==> config.mk <==
export PLATFORM = asap7
export DESIGN_NAME = uart_rx_frame
export DESIGN_NICKNAME = d
export VERILOG_FILES = /design/src/rtl/uart_rx_frame.sv
export SDC_FILE = /design/constraint.sdc
export NUM_CORES = 1
export LEC_CHECK = 0
export BUFFER_PORTS_ARGS = -buffer_cell BUFx2_ASAP7_75t_R
export CAP_MARGIN = 10
export CORE_MARGIN = 1
export CORE_UTILIZATION = 60
export CORNER = TC
export DETAILED_ROUTE_END_ITERATION = 7
export GPL_TIMING_DRIVEN = 0
export PLACE_DENSITY = 0.93
export RECOVER_POWER = 25
export SLEW_MARGIN = 20
export SYNTH_ARGS = -nofsm -noshare
export SYNTH_HDL_FRONTEND = slang
export SYNTH_SLANG_ARGS = --single-unit
==> constraint.sdc <==
# times in ps, capacitances in fF
create_clock -name clk -period 1120 [get_ports clk]
set_input_delay 224 -clock clk [delete_from_list [all_inputs] [get_ports clk]]
set_output_delay 224 -clock clk [all_outputs]
set_load 1 [all_outputs]
==> src/rtl/uart_rx_frame.sv <==
// uart_rx_frame: 8N1 UART receiver that hunts for the "\n\nNew Img\r\n\n" header and
// streams the following FRAME_BYTES bytes out as pixels. Optional payload timeout: UART_RX_TIMEOUT_EN.
module uart_rx_frame #(
    parameter int BAUD_DIV    = 104,
    parameter int FRAME_BYTES = 19200,
    parameter int TIMEOUT_CYC = 65535
) (
    input  logic        clk,
    input  logic        rst,
    input  logic        rx,
    output logic [7:0]  pix_data,
    output logic        pix_valid,
    output logic        frame_start,
    output logic        frame_done,
    output logic [15:0] byte_count,
    output logic        busy,
    output logic        rx_err
);

    localparam int               CNT_W     = (BAUD_DIV > 1) ? $clog2(BAUD_DIV) : 1;
    localparam logic [CNT_W-1:0] BaudHalf  = CNT_W'(BAUD_DIV / 2);
    localparam logic [CNT_W-1:0] BaudLast  = CNT_W'(BAUD_DIV - 1);
    localparam logic [15:0]      FrameLast = 16'(FRAME_BYTES);

    typedef enum logic [2:0] {
        BIT_IDLE,
        BIT_START,
        BIT_DATA,
        BIT_STOP,
        BIT_BREAK
    } bitState_t;

    typedef enum logic {
        FR_HUNT,
        FR_PAYLOAD
    } frameState_t;

    logic             rxMeta_q, rxSync_q;
    bitState_t        bitState_q, bitState_d;
    logic [CNT_W-1:0] baudCnt_q, baudCnt_d;
    logic [2:0]       bitCnt_q, bitCnt_d;
    logic [7:0]       shift_q, shift_d;
    frameState_t      frameState_q, frameState_d;
    logic [3:0]       hdrIdx_q, hdrIdx_d;
    logic [15:0]      byteCnt_q, byteCnt_d;
    logic [7:0]       pixData_q, pixData_d;
    logic             pixValid_q, pixValid_d;
    logic             frameStart_q, frameStart_d;
    logic             frameDone_q, frameDone_d;
    logic             rxErr_q, rxErr_d;
    logic             byteDone;

`ifdef UART_RX_TIMEOUT_EN
    localparam logic [16:0] TimeoutLast = 17'(TIMEOUT_CYC - 1);
    logic [16:0] idleCnt_q, idleCnt_d;
`endif

    function automatic logic [7:0] hdrByte(input logic [3:0] idx);
        case (idx)
            4'd0, 4'd1: hdrByte = 8'h0A;
            4'd2:       hdrByte = 8'h4E;
            4'd3:       hdrByte = 8'h65;
            4'd4:       hdrByte = 8'h77;
            4'd5:       hdrByte = 8'h20;
            4'd6:       hdrByte = 8'h49;
            4'd7:       hdrByte = 8'h6D;
            4'd8:       hdrByte = 8'h67;
            4'd9:       hdrByte = 8'h0D;
            default:    hdrByte = 8'h0A;
        endcase
    endfunction

    always_ff @(posedge clk) begin
        if (rst) begin
            rxMeta_q     <= 1'b1;
            rxSync_q     <= 1'b1;
            bitState_q   <= BIT_IDLE;
            baudCnt_q    <= '0;
            bitCnt_q     <= '0;
            shift_q      <= '0;
            frameState_q <= FR_HUNT;
            hdrIdx_q     <= '0;
            byteCnt_q    <= '0;
            pixData_q    <= '0;
            pixValid_q   <= 1'b0;
            frameStart_q <= 1'b0;
            frameDone_q  <= 1'b0;
            rxErr_q      <= 1'b0;
`ifdef UART_RX_TIMEOUT_EN
            idleCnt_q    <= '0;
`endif
        end else begin
            rxMeta_q     <= rx;
            rxSync_q     <= rxMeta_q;
            bitState_q   <= bitState_d;
            baudCnt_q    <= baudCnt_d;
            bitCnt_q     <= bitCnt_d;
            shift_q      <= shift_d;
            frameState_q <= frameState_d;
            hdrIdx_q     <= hdrIdx_d;
            byteCnt_q    <= byteCnt_d;
            pixData_q    <= pixData_d;
            pixValid_q   <= pixValid_d;
            frameStart_q <= frameStart_d;
            frameDone_q  <= frameDone_d;
            rxErr_q      <= rxErr_d;
`ifdef UART_RX_TIMEOUT_EN
            idleCnt_q    <= idleCnt_d;
`endif
        end
    end

    always_comb begin
        bitState_d   = bitState_q;
        baudCnt_d    = baudCnt_q;
        bitCnt_d     = bitCnt_q;
        shift_d      = shift_q;
        frameState_d = frameState_q;
        hdrIdx_d     = hdrIdx_q;
        byteCnt_d    = byteCnt_q;
        pixData_d    = pixData_q;
        pixValid_d   = 1'b0;
        frameStart_d = 1'b0;
        frameDone_d  = 1'b0;
        rxErr_d      = 1'b0;
        byteDone     = 1'b0;
`ifdef UART_RX_TIMEOUT_EN
        idleCnt_d    = idleCnt_q;
`endif

        // Bit level: START is checked mid-bit, later samples land one full bit apart.
        case (bitState_q)
            BIT_IDLE: begin
                if (!rxSync_q) begin
                    bitState_d = BIT_START;
                    baudCnt_d  = '0;
                end
            end
            BIT_START: begin
                if (baudCnt_q == BaudHalf) begin
                    baudCnt_d  = '0;
                    bitCnt_d   = '0;
                    bitState_d = rxSync_q ? BIT_IDLE : BIT_DATA;
                end else begin
                    baudCnt_d = baudCnt_q + 1'b1;
                end
            end
            BIT_DATA: begin
                if (baudCnt_q == BaudLast) begin
                    baudCnt_d = '0;
                    shift_d   = {rxSync_q, shift_q[7:1]};
                    if (bitCnt_q == 3'd7) begin
                        bitState_d = BIT_STOP;
                    end else begin
                        bitCnt_d = bitCnt_q + 1'b1;
                    end
                end else begin
                    baudCnt_d = baudCnt_q + 1'b1;
                end
            end
            BIT_STOP: begin
                if (baudCnt_q == BaudLast) begin
                    baudCnt_d = '0;
                    if (rxSync_q) begin
                        byteDone   = 1'b1;
                        bitState_d = BIT_IDLE;
                    end else begin
                        rxErr_d    = 1'b1;
                        bitState_d = BIT_BREAK;
                    end
                end else begin
                    baudCnt_d = baudCnt_q + 1'b1;
                end
            end
            BIT_BREAK: begin
                if (rxSync_q) begin
                    bitState_d = BIT_IDLE;
                end
            end
            default: bitState_d = BIT_IDLE;
        endcase

        // A stray "\n" may still be the start of a header, so it restarts the match at 1 (or keeps 2).
        case (frameState_q)
            FR_HUNT: begin
                if (byteDone) begin
                    if (shift_q == hdrByte(hdrIdx_q)) begin
                        if (hdrIdx_q == 4'd11) begin
                            frameStart_d = 1'b1;
                            byteCnt_d    = '0;
                            hdrIdx_d     = '0;
                            frameState_d = FR_PAYLOAD;
                        end else begin
                            hdrIdx_d = hdrIdx_q + 1'b1;
                        end
                    end else if (shift_q == 8'h0A) begin
                        hdrIdx_d = (hdrIdx_q == 4'd2) ? 4'd2 : 4'd1;
                    end else begin
                        hdrIdx_d = '0;
                    end
                end
            end
            FR_PAYLOAD: begin
                if (byteDone) begin
                    pixData_d  = shift_q;
                    pixValid_d = 1'b1;
                    byteCnt_d  = byteCnt_q + 16'd1;
                    if (byteCnt_q + 16'd1 == FrameLast) begin
                        frameDone_d  = 1'b1;
                        frameState_d = FR_HUNT;
                    end
                end
            end
            default: frameState_d = FR_HUNT;
        endcase

`ifdef UART_RX_TIMEOUT_EN
        // A stalled host drops the frame; byte_count is left as-is for debugging.
        if (frameState_q == FR_PAYLOAD && !byteDone) begin
            if (idleCnt_q == TimeoutLast) begin
                idleCnt_d    = '0;
                rxErr_d      = 1'b1;
                frameState_d = FR_HUNT;
            end else begin
                idleCnt_d = idleCnt_q + 17'd1;
            end
        end else begin
            idleCnt_d = '0;
        end
`endif
    end

    assign pix_data    = pixData_q;
    assign pix_valid   = pixValid_q;
    assign frame_start = frameStart_q;
    assign frame_done  = frameDone_q;
    assign byte_count  = byteCnt_q;
    assign busy        = (frameState_q == FR_PAYLOAD);
    assign rx_err      = rxErr_q;

endmodule

==> results of run 1 <==
cell families after synthesis:
| family | synth area share (%) |
|---|---|
| compound gates | 21.36 |
| xor+xnor | 5.656 |
| fa+ha+maj | 0.3025 |
| buf+inv | 8.500 |
| flops | 38.11 |
| simple gates | 26.07 |
critical path, stage by stage, from the launching register on:
cell and delay (ps):
DFFHQNx1 53, BUFx2 31, INVx1 25, BUFx2 26
power by group through the flow:
stage               clock, mW  combinational [mW]  sequential [mW]
floorplan                   0              0.0279           0.0741
global placement            0              0.0301           0.0743
detailed placement          0              0.0304           0.0743
CTS                    0.0536              0.0306           0.0713
global route           0.0557              0.0321           0.0714
finish                 0.0532              0.0307           0.0712
final cells by class:
type,count,share of cell area (%)
Buffer,16,2.557
Clock inverter,2,0.3229
Timing Repair Buffer,31,4.171
Clock buffer,14,3.202
Tap cell,64,3.445
Sequential cell,63,33.91
Multi-Input combinational cell,243,47.47
Inverter,58,4.925
Yosys cell counts (2+ instances only):
cell,instances
AND2x2,13
AOI21x1,9
NOR2x1,12
OR4x1,8
OR2x2,10
OAI21x1,5
OA31x2,3
BUFx4f,3
AOI211x1,4
AND4x1,9
XNOR2x2,16
INVx1,55
NAND2x1,33
DFFHQNx1,63
OA22x2,2
BUFx2,10
AND3x1,17
AO221x2,2
AND5x1,2
OA211x2,21
OR3x1,21
OA21x2,9
OR5x1,8
AO21x1,28
per-layer routing:
metal	GRT usage (%)	wire length, um	up-vias
M1	-	-	1390
M5	3.658	23	0
M4	1.961	63	24
M6	0	0	0
M2	18.54	316	1776
M7	0	0	-
M3	17.66	413	163
worst max-delay path by stage:
| stage | from | end | cells past startpoint |
|---|---|---|---|
| 2_1_floorplan | rst | register | 5 |
| 3_3_place_gp | rst | register | 6 |
| 3_5_place_dp | rst | register | 6 |
| 4_1_cts | byte_count[10] | byte_count[10] | 3 |
| 5_1_grt | byte_count[10] | byte_count[10] | 3 |
| 6_report | byte_count[10] | byte_count[10] | 3 |
==> impl_metrics.tcl, run 1 <==
set metrics [dict create \
    n_fill_cell 383 \
    ios 32 \
    r2r_start "baudCnt_q[0]" \
    powerDensity_nw_per_um2 2863 \
    ant_nets 0 \
    period_needed_ps 421.7 \
    combPwrFrac_pct 19.8 \
    worstMarginPinSlew_ps 90.17 \
    track_usage_pct 8.612 \
    yosysUniqueCellTypes 41 \
    place.gp.congestion 0.5496 \
    regArea_sq_um 18.37 \
    dp_cells 475 \
    grt_pass1_vias 3188 \
    totalWireLength_um 816 \
    final_cell_mix "63 x DFFHQNx1, 55 x INVx1, 51 x BUFx2, 33 x NAND2x1, 28 x AO21x1" \
    syn_nets 383 \
    numPortBuffers 31 \
    core-area_sq_um 76.98 \
    htree_levels 3 \
    cts_hold_buf 0 \
    drc 0 \
    min_from "rxMeta_q" \
    critPathLaunchType "register" \
    initial_core_util_pct 62.61 \
    synth_seq_cells 63 \
    status "finished, final reports clean" \
    p_total_mw 0.1551 \
    layout-drive-gt1-share_pct 34.43 \
    critPathArrivalTime_ps 198 \
    hold_end "rxSync_q" \
    fmax_mhz 2372 \
    drv_slew 0 \
    cts_tree "done" \
    ys.flop_type "DFFHQNx1" \
    grt_overflow_total 0 \
    synthArstFlopShare_pct 0 \
    clockBufferDepth 2 \
    pre_cts_slack_ps 666.7 \
    vias 3353 \
    drv_cap 0 \
    syn_avg_cell_area_sq_um 0.1268 \
    cts_buffers 9 \
    first_pass_iters 4 \
    path_max_fanout 7 \
    worstSetupPathType "reg -> out" \
    maxSlewHeadroom_pct 71.82 \
    final_common_cell "DFFHQNx1" \
    grt_max_degree 12 \
    place_area_sq_um 52.33 \
    tns_ps 0 \
    ctsResizeCount 0 \
    postCtsSetupRepairBufs 0 \
    whs_ps 46.92 \
    die_x_um 10.96 \
    design_area_sq_um 54.18 \
    root_buffer "BUFx2" \
    period_share_pct 37.65 \
    vias_per_cell 6.829 \
    p_int_mw 0.1119 \
    setup_viol_count_final 0 \
    finalHoldViolations 0 \
    yosysWarnings 1 \
    required_ps 896 \
    syn2layout_area_growth_pct 12.40 \
    min_path_cells 1 \
    num-nets-final 425 \
    p_switching_mw 0.04310 \
    rows 32 \
    peakVddDrop_mv 0.9485 \
    cts.sinks 63 \
    die_area_sq_um 120.2 \
    clkPwrFrac_pct 34.3 \
    finish.utilization_pct 70.38 \
    synthCells 380 \
    endpoint_kind "output port" \
    leakage_nw 53.93 \
    grt_setup_unrepaired "no" \
    rr_worst_depth 9 \
    clock_skew_ps 6.593 \
    setup_slack_ps 698.3 \
    fp.dieH_um 10.96 \
    grt_pass1_wl_mm 1.372 \
    pwr-share-seq_pct 45.9 \
    min-delay-path-class "reg -> reg" \
    finalNonFillerCells 491 \
    path_clk_slew_ps 32 \
    synthTopCellsByArea "DFFHQNx1 38%, NAND2x1 6.0%, XNOR2x2 5.3%" \
    synth_top_area_share_pct 38.11 \
    wl_per_cell_um 1.662 \
    r2r_slack_ps 701 \
    yosysSeqAreaShare_pct 38.11 \
    insertion_delay_ps 65 \
    dp_hpwl_um 626.1 \
    p_sw_share_pct 27.79 \
    num_antenna_cells 0 \
    yosysTopAreaCell "DFFHQNx1" \
    drt_iter0_drc 77 \
    netlist_area_sq_um 48.20 \
    multi_input_area_sq_um 25.72 \
]
No activity file was read; power rests on OpenSTA's default activity.
==> run 2: changes to the inputs <==
- clock period: 1120 -> 390 ps (I/O delays scaled with it)
==> impl_metrics.tcl, run 2 (synthesized netlist as in run 1, its figures left out) <==
set metrics [dict create \
    leakage_nw 55.85 \
    path_clk_slew_ps 32 \
    die_x_um 10.96 \
    clock_skew_ps 6.311 \
    critPathArrivalTime_ps 435 \
    cts_tree "done" \
    routed-wl-m4_um 69 \
    htree_levels 3 \
    wl_m2_um 318 \
    worstMarginPinSlew_ps 89.88 \
    insertion_delay_ps 65 \
    wl_per_cell_um 1.671 \
    path_max_fanout 10 \
    finish.utilization_pct 71.42 \
    setup_viol_count_final 0 \
    period_share_pct 98.08 \
    numPortBuffers 31 \
    maxSlewHeadroom_pct 71.91 \
    layout-drive-gt1-share_pct 35.86 \
    period_needed_ps 382.5 \
    wl_m3_um 425 \
    worstSetupPathType "reg -> reg" \
    cts.sinks 63 \
    dp_cells 475 \
    min_from "rx" \
    initial_core_util_pct 62.61 \
    totalWireLength_um 834 \
    cts_buffers 9 \
    syn2layout_area_growth_pct 14.07 \
    die_area_sq_um 120.2 \
    fp.dieH_um 10.96 \
    grt_pass1_wl_mm 1.394 \
    root_buffer "BUFx2" \
    place.gp.congestion 0.5496 \
    tns_ps 0 \
    endpoint_kind "register" \
    status "finished, final reports clean" \
    vias_per_cell 6.854 \
    powerDensity_nw_per_um2 8165 \
    fmax_mhz 2614 \
    track_usage_pct 8.776 \
    ios 32 \
    final_cell_mix "63 x DFFHQNx1, 55 x INVx1, 51 x BUFx2, 33 x NAND2x1, 28 x AO21x1" \
    pre_cts_slack_ps -20.78 \
    grt_pass1_vias 3206 \
    dp_hpwl_um 626.1 \
    drt_iter0_drc 78 \
    critPathLaunchType "register" \
    vias 3420 \
    grt_overflow_total 0 \
    startpoint "baudCnt_q[1]" \
    peakVddDrop_mv 2.720 \
    clockBufferDepth 2 \
    finalNonFillerCells 499 \
    drc 0 \
    grt_max_degree 12 \
    min-delay-path-class "in -> reg" \
    num-nets-final 433 \
    rows 32 \
    core-area_sq_um 76.98 \
    cts_hold_buf 0 \
    final_common_cell "DFFHQNx1" \
    first_pass_iters 4 \
    num_antenna_cells 0 \
    r2r_start "baudCnt_q[1]" \
    setup_slack_ps 7.475 \
    finalHoldViolations 0 \
    drv_cap 0 \
    required_ps 442 \
    ant_nets 0 \
    drv_slew 0 \
    r2r_slack_ps 7 \
]
[run 2: changes by cell type in the layout (fill, tap and decap cells not counted)]
cell,before,now
OR4x2,0,1
BUFx4f,4,5
BUFx6f,1,2
BUFx3,1,7
OR4x1,9,8
[run 2: area by class of cell]
class	instances	area, sq um
Sequential cell	63	18.37
Tap cell	64	1.866
Timing Repair Buffer	39	3.018
Buffer	16	1.414
Multi-Input combinational cell	243	25.73
Inverter	58	2.668
Clock buffer	14	1.735
Clock inverter	2	0.1750
Fill cell	378	22.00
[run 2: final timing paths]
check / endpoint / cells past startpoint
max reg2reg: byte_count[4] / 8
min: rxMeta_q / 2
min reg2reg: rxSync_q / 1
max: byte_count[4] / 8
[run 2: worst max-delay path: stages (launching register included)]
cell	delay (ps)
DFFHQNx1	59
OR2x2	29
OR5x1	61
OR4x2	60
OA31x2	41
BUFx4f	27
OR5x1	54
NAND2x1	14
AND3x1	25
[run 2: what timing repair did]
item / CTS / global route
setup buffers: 5 / 3
endpoints found under the setup margin: 6 / 4
resized for setup: 0 / 1
pin swaps: 1 / 3
[run 2: metal layers]
metal  up-vias  global-route usage (%)  share of wire (%)
M7           -                       0                  0
M3         175                   17.99                 51
M4          22                   2.027                8.3
M1        1406                       -                  -
M2        1817                   18.85                 38
M6           0                       0                  0
M5           0                   3.761                2.5
[run 2: report_power, final]
part | total [mW] | leakage [nW] | internal, mW | switching (mW)
logic | 0.0939 | 39.6 | 0.0426 | 0.0512
clock network | 0.153 | 2.42 | 0.0816 | 0.0712
registers | 0.202 | 13.8 | 0.200 | 0.00265
total | 0.449 | 55.9 | 0.324 | 0.125
[run 2: per-stage QoR]
step | total power [mW] | hold WS, ps | area (sq um)
after floorplan | 0.2929 | 45.68 | 48.20
after global placement | 0.2996 | 45.75 | 52.33
after detailed placement | 0.3007 | 47.94 | 52.33
after CTS | 0.4493 | 30.70 | 54.68
after global routing | 0.4608 | 26.74 | 54.98
final | 0.4489 | 32.13 | 54.98
==> run 3: changes to the inputs <==
- ABC_AREA: not set -> 1
- PLACE_DENSITY: 0.93 -> 0.92
- RECOVER_POWER: 25 -> 100
==> impl_metrics.tcl, run 3 <==
set metrics [dict create \
    cts_tree "done" \
    min-delay-path-class "in -> reg" \
    finish.utilization_pct 67.74 \
    ios 32 \
    r2r_slack_ps 34 \
    core-area_sq_um 95.53 \
    yosysUniqueCellTypes 36 \
    fp.dieH_um 11.90 \
    combPwrFrac_pct 25.6 \
    use_m2_pct 19.52 \
    netlist_area_sq_um 58.77 \
    ctsResizeCount 0 \
    design_area_sq_um 64.71 \
    period_needed_ps 355.8 \
    final_cell_mix "73 x INVx1, 64 x NAND2x1, 63 x DFFHQNx1, 48 x BUFx2, 37 x NOR2x1" \
    initial_core_util_pct 61.52 \
    drt_iter0_drc 82 \
    rr_worst_depth 9 \
    numPortBuffers 30 \
    cts_hold_buf 0 \
    finalNonFillerCells 597 \
    drc 0 \
    tns_ps 0 \
    clock_skew_ps 7.846 \
    cts.sinks 63 \
    num_antenna_cells 0 \
    worstMarginPinSlew_ps 116.0 \
    syn_nets 482 \
    postCtsSetupRepairBufs 0 \
    clockBufferDepth 2 \
    n_fill_cell 475 \
    p_switching_mw 0.1580 \
    synth_seq_cells 63 \
    path_max_fanout 6 \
    status "finished, final reports clean" \
    top_usage_layer "M3" \
    p_sw_share_pct 31.91 \
    p_total_mw 0.4950 \
    first_pass_iters 2 \
    critPathArrivalTime_ps 413 \
    ys.flop_type "DFFHQNx1" \
    synthCells 479 \
    vias 3917 \
    regArea_sq_um 18.37 \
    critPathLaunchType "register" \
    yosysTopAreaCell "DFFHQNx1" \
    place_area_sq_um 63.06 \
    ant_nets 0 \
    wl_per_cell_um 1.653 \
    path_clk_slew_ps 33 \
    cts_buffers 9 \
    drv_cap 0 \
    track_usage_pct 9.204 \
    synth_commonest_cells "69 x INVx1, 63 x DFFHQNx1, 63 x NAND2x1" \
    finalHoldViolations 0 \
    num-nets-final 523 \
    powerDensity_nw_per_um2 7650 \
    grt_overflow_total 0 \
    fmax_mhz 2811 \
    grtUsagem4_pct 2.285 \
    r2r_start "bitState_q[0]" \
    rows 36 \
    vias_per_cell 6.561 \
    peakVddDrop_mv 3.838 \
    grt_max_degree 12 \
    endpoint_kind "register" \
    required_ps 447 \
    place.gp.congestion 0.5605 \
    dp_cells 581 \
    htree_levels 3 \
    p_int_mw 0.3370 \
    synthTopCellsByArea "DFFHQNx1 31%, NAND2x1 9.4%, OA21x2 6.3%" \
    die_area_sq_um 141.5 \
    grtUsagem3_pct 19.96 \
    period_share_pct 91.22 \
    grt_pass1_vias 3915 \
    multi_input_area_sq_um 34.89 \
    root_buffer "BUFx2" \
    startpoint "bitState_q[0]" \
    leakage_nw 62.81 \
    setup_viol_count_final 0 \
    totalWireLength_um 987 \
    drv_slew 0 \
    yosysWarnings 1 \
    insertion_delay_ps 66 \
    clkPwrFrac_pct 31.6 \
    maxSlewHeadroom_pct 63.74 \
    yosysSeqAreaShare_pct 31.26 \
    dp_hpwl_um 785.2 \
    grt_pass1_wl_mm 1.680 \
    grt_setup_unrepaired "no" \
    pwr-share-seq_pct 42.8 \
    final_common_cell "INVx1" \
    syn_avg_cell_area_sq_um 0.1227 \
    die_x_um 11.90 \
    synth_top_area_share_pct 31.26 \
    synthArstFlopShare_pct 0 \
    syn2layout_area_growth_pct 10.10 \
    worstSetupPathType "reg -> reg" \
    layout-drive-gt1-share_pct 32.00 \
    yosysMostFrequentCell "INVx1" \
]
## run 3: per-stage QoR
step | hold WS [ps] | setup WS, ps
final | 31.56 | 34.23
after global routing | 26.04 | 24.18
after CTS | 30.17 | 57.27
after global placement | 46.90 | 68.30
after detailed placement | 46.76 | 62.58
after floorplan | 45.68 | 85.88
## run 3: logic make-up after synthesis
kind of cell / share of synthesized area (%)
flops: 31.26
buf+inv: 9.179
compound gates: 20.84
xor+xnor: 4.986
simple gates: 33.74
## run 3: cell type report
type	count	area share [%]
multi-input cells	318	53.92
flip-flops and latches	63	28.39
inverters	83	5.904
repair buffers	30	3.380
well taps	72	3.245
clock buffers	13	2.659
plain buffers	15	2.163
clock inverters	3	0.3380
## run 3: worst min path at each step
stage / start / endpoint / slack (ps) / depth (start not counted)
global placement: rxMeta_q / rxSync_q / 47 / 1
finish: rx / rxMeta_q / 32 / 2
detailed placement: rxMeta_q / rxSync_q / 47 / 1
CTS: rx / rxMeta_q / 30 / 2
global route: rx / rxMeta_q / 26 / 2
floorplan: rxMeta_q / rxSync_q / 46 / 1
## run 3: critical path, stage by stage (launching register included)
cell	delay [ps]
DFFHQNx1	79
INVx1	38
NAND3x2	44
NOR3x2	30
NAND3x1	34
NOR2x1	23
OAI21x1	41
AOI21x1	28
NAND2x1	18
NAND2x1	11
## run 3: power groups by stage
stage / registers [mW] / logic [mW] / clock network (mW)
after global routing: 0.212 / 0.132 / 0.163
final: 0.212 / 0.127 / 0.156
after floorplan: 0.221 / 0.115 / 0
after global placement: 0.222 / 0.123 / 0
after detailed placement: 0.223 / 0.125 / 0
after CTS: 0.214 / 0.127 / 0.156
## run 3: layer usage
layer / routed length (um) / part of all wire (%) / up-vias
M1: - / - / 1613
M2: 364 / 37 / 2101
M3: 522 / 53 / 167
M4: 73 / 7.4 / 34
M5: 27 / 2.7 / 2
M6: 0 / 0 / 0
M7: 0 / 0 / -
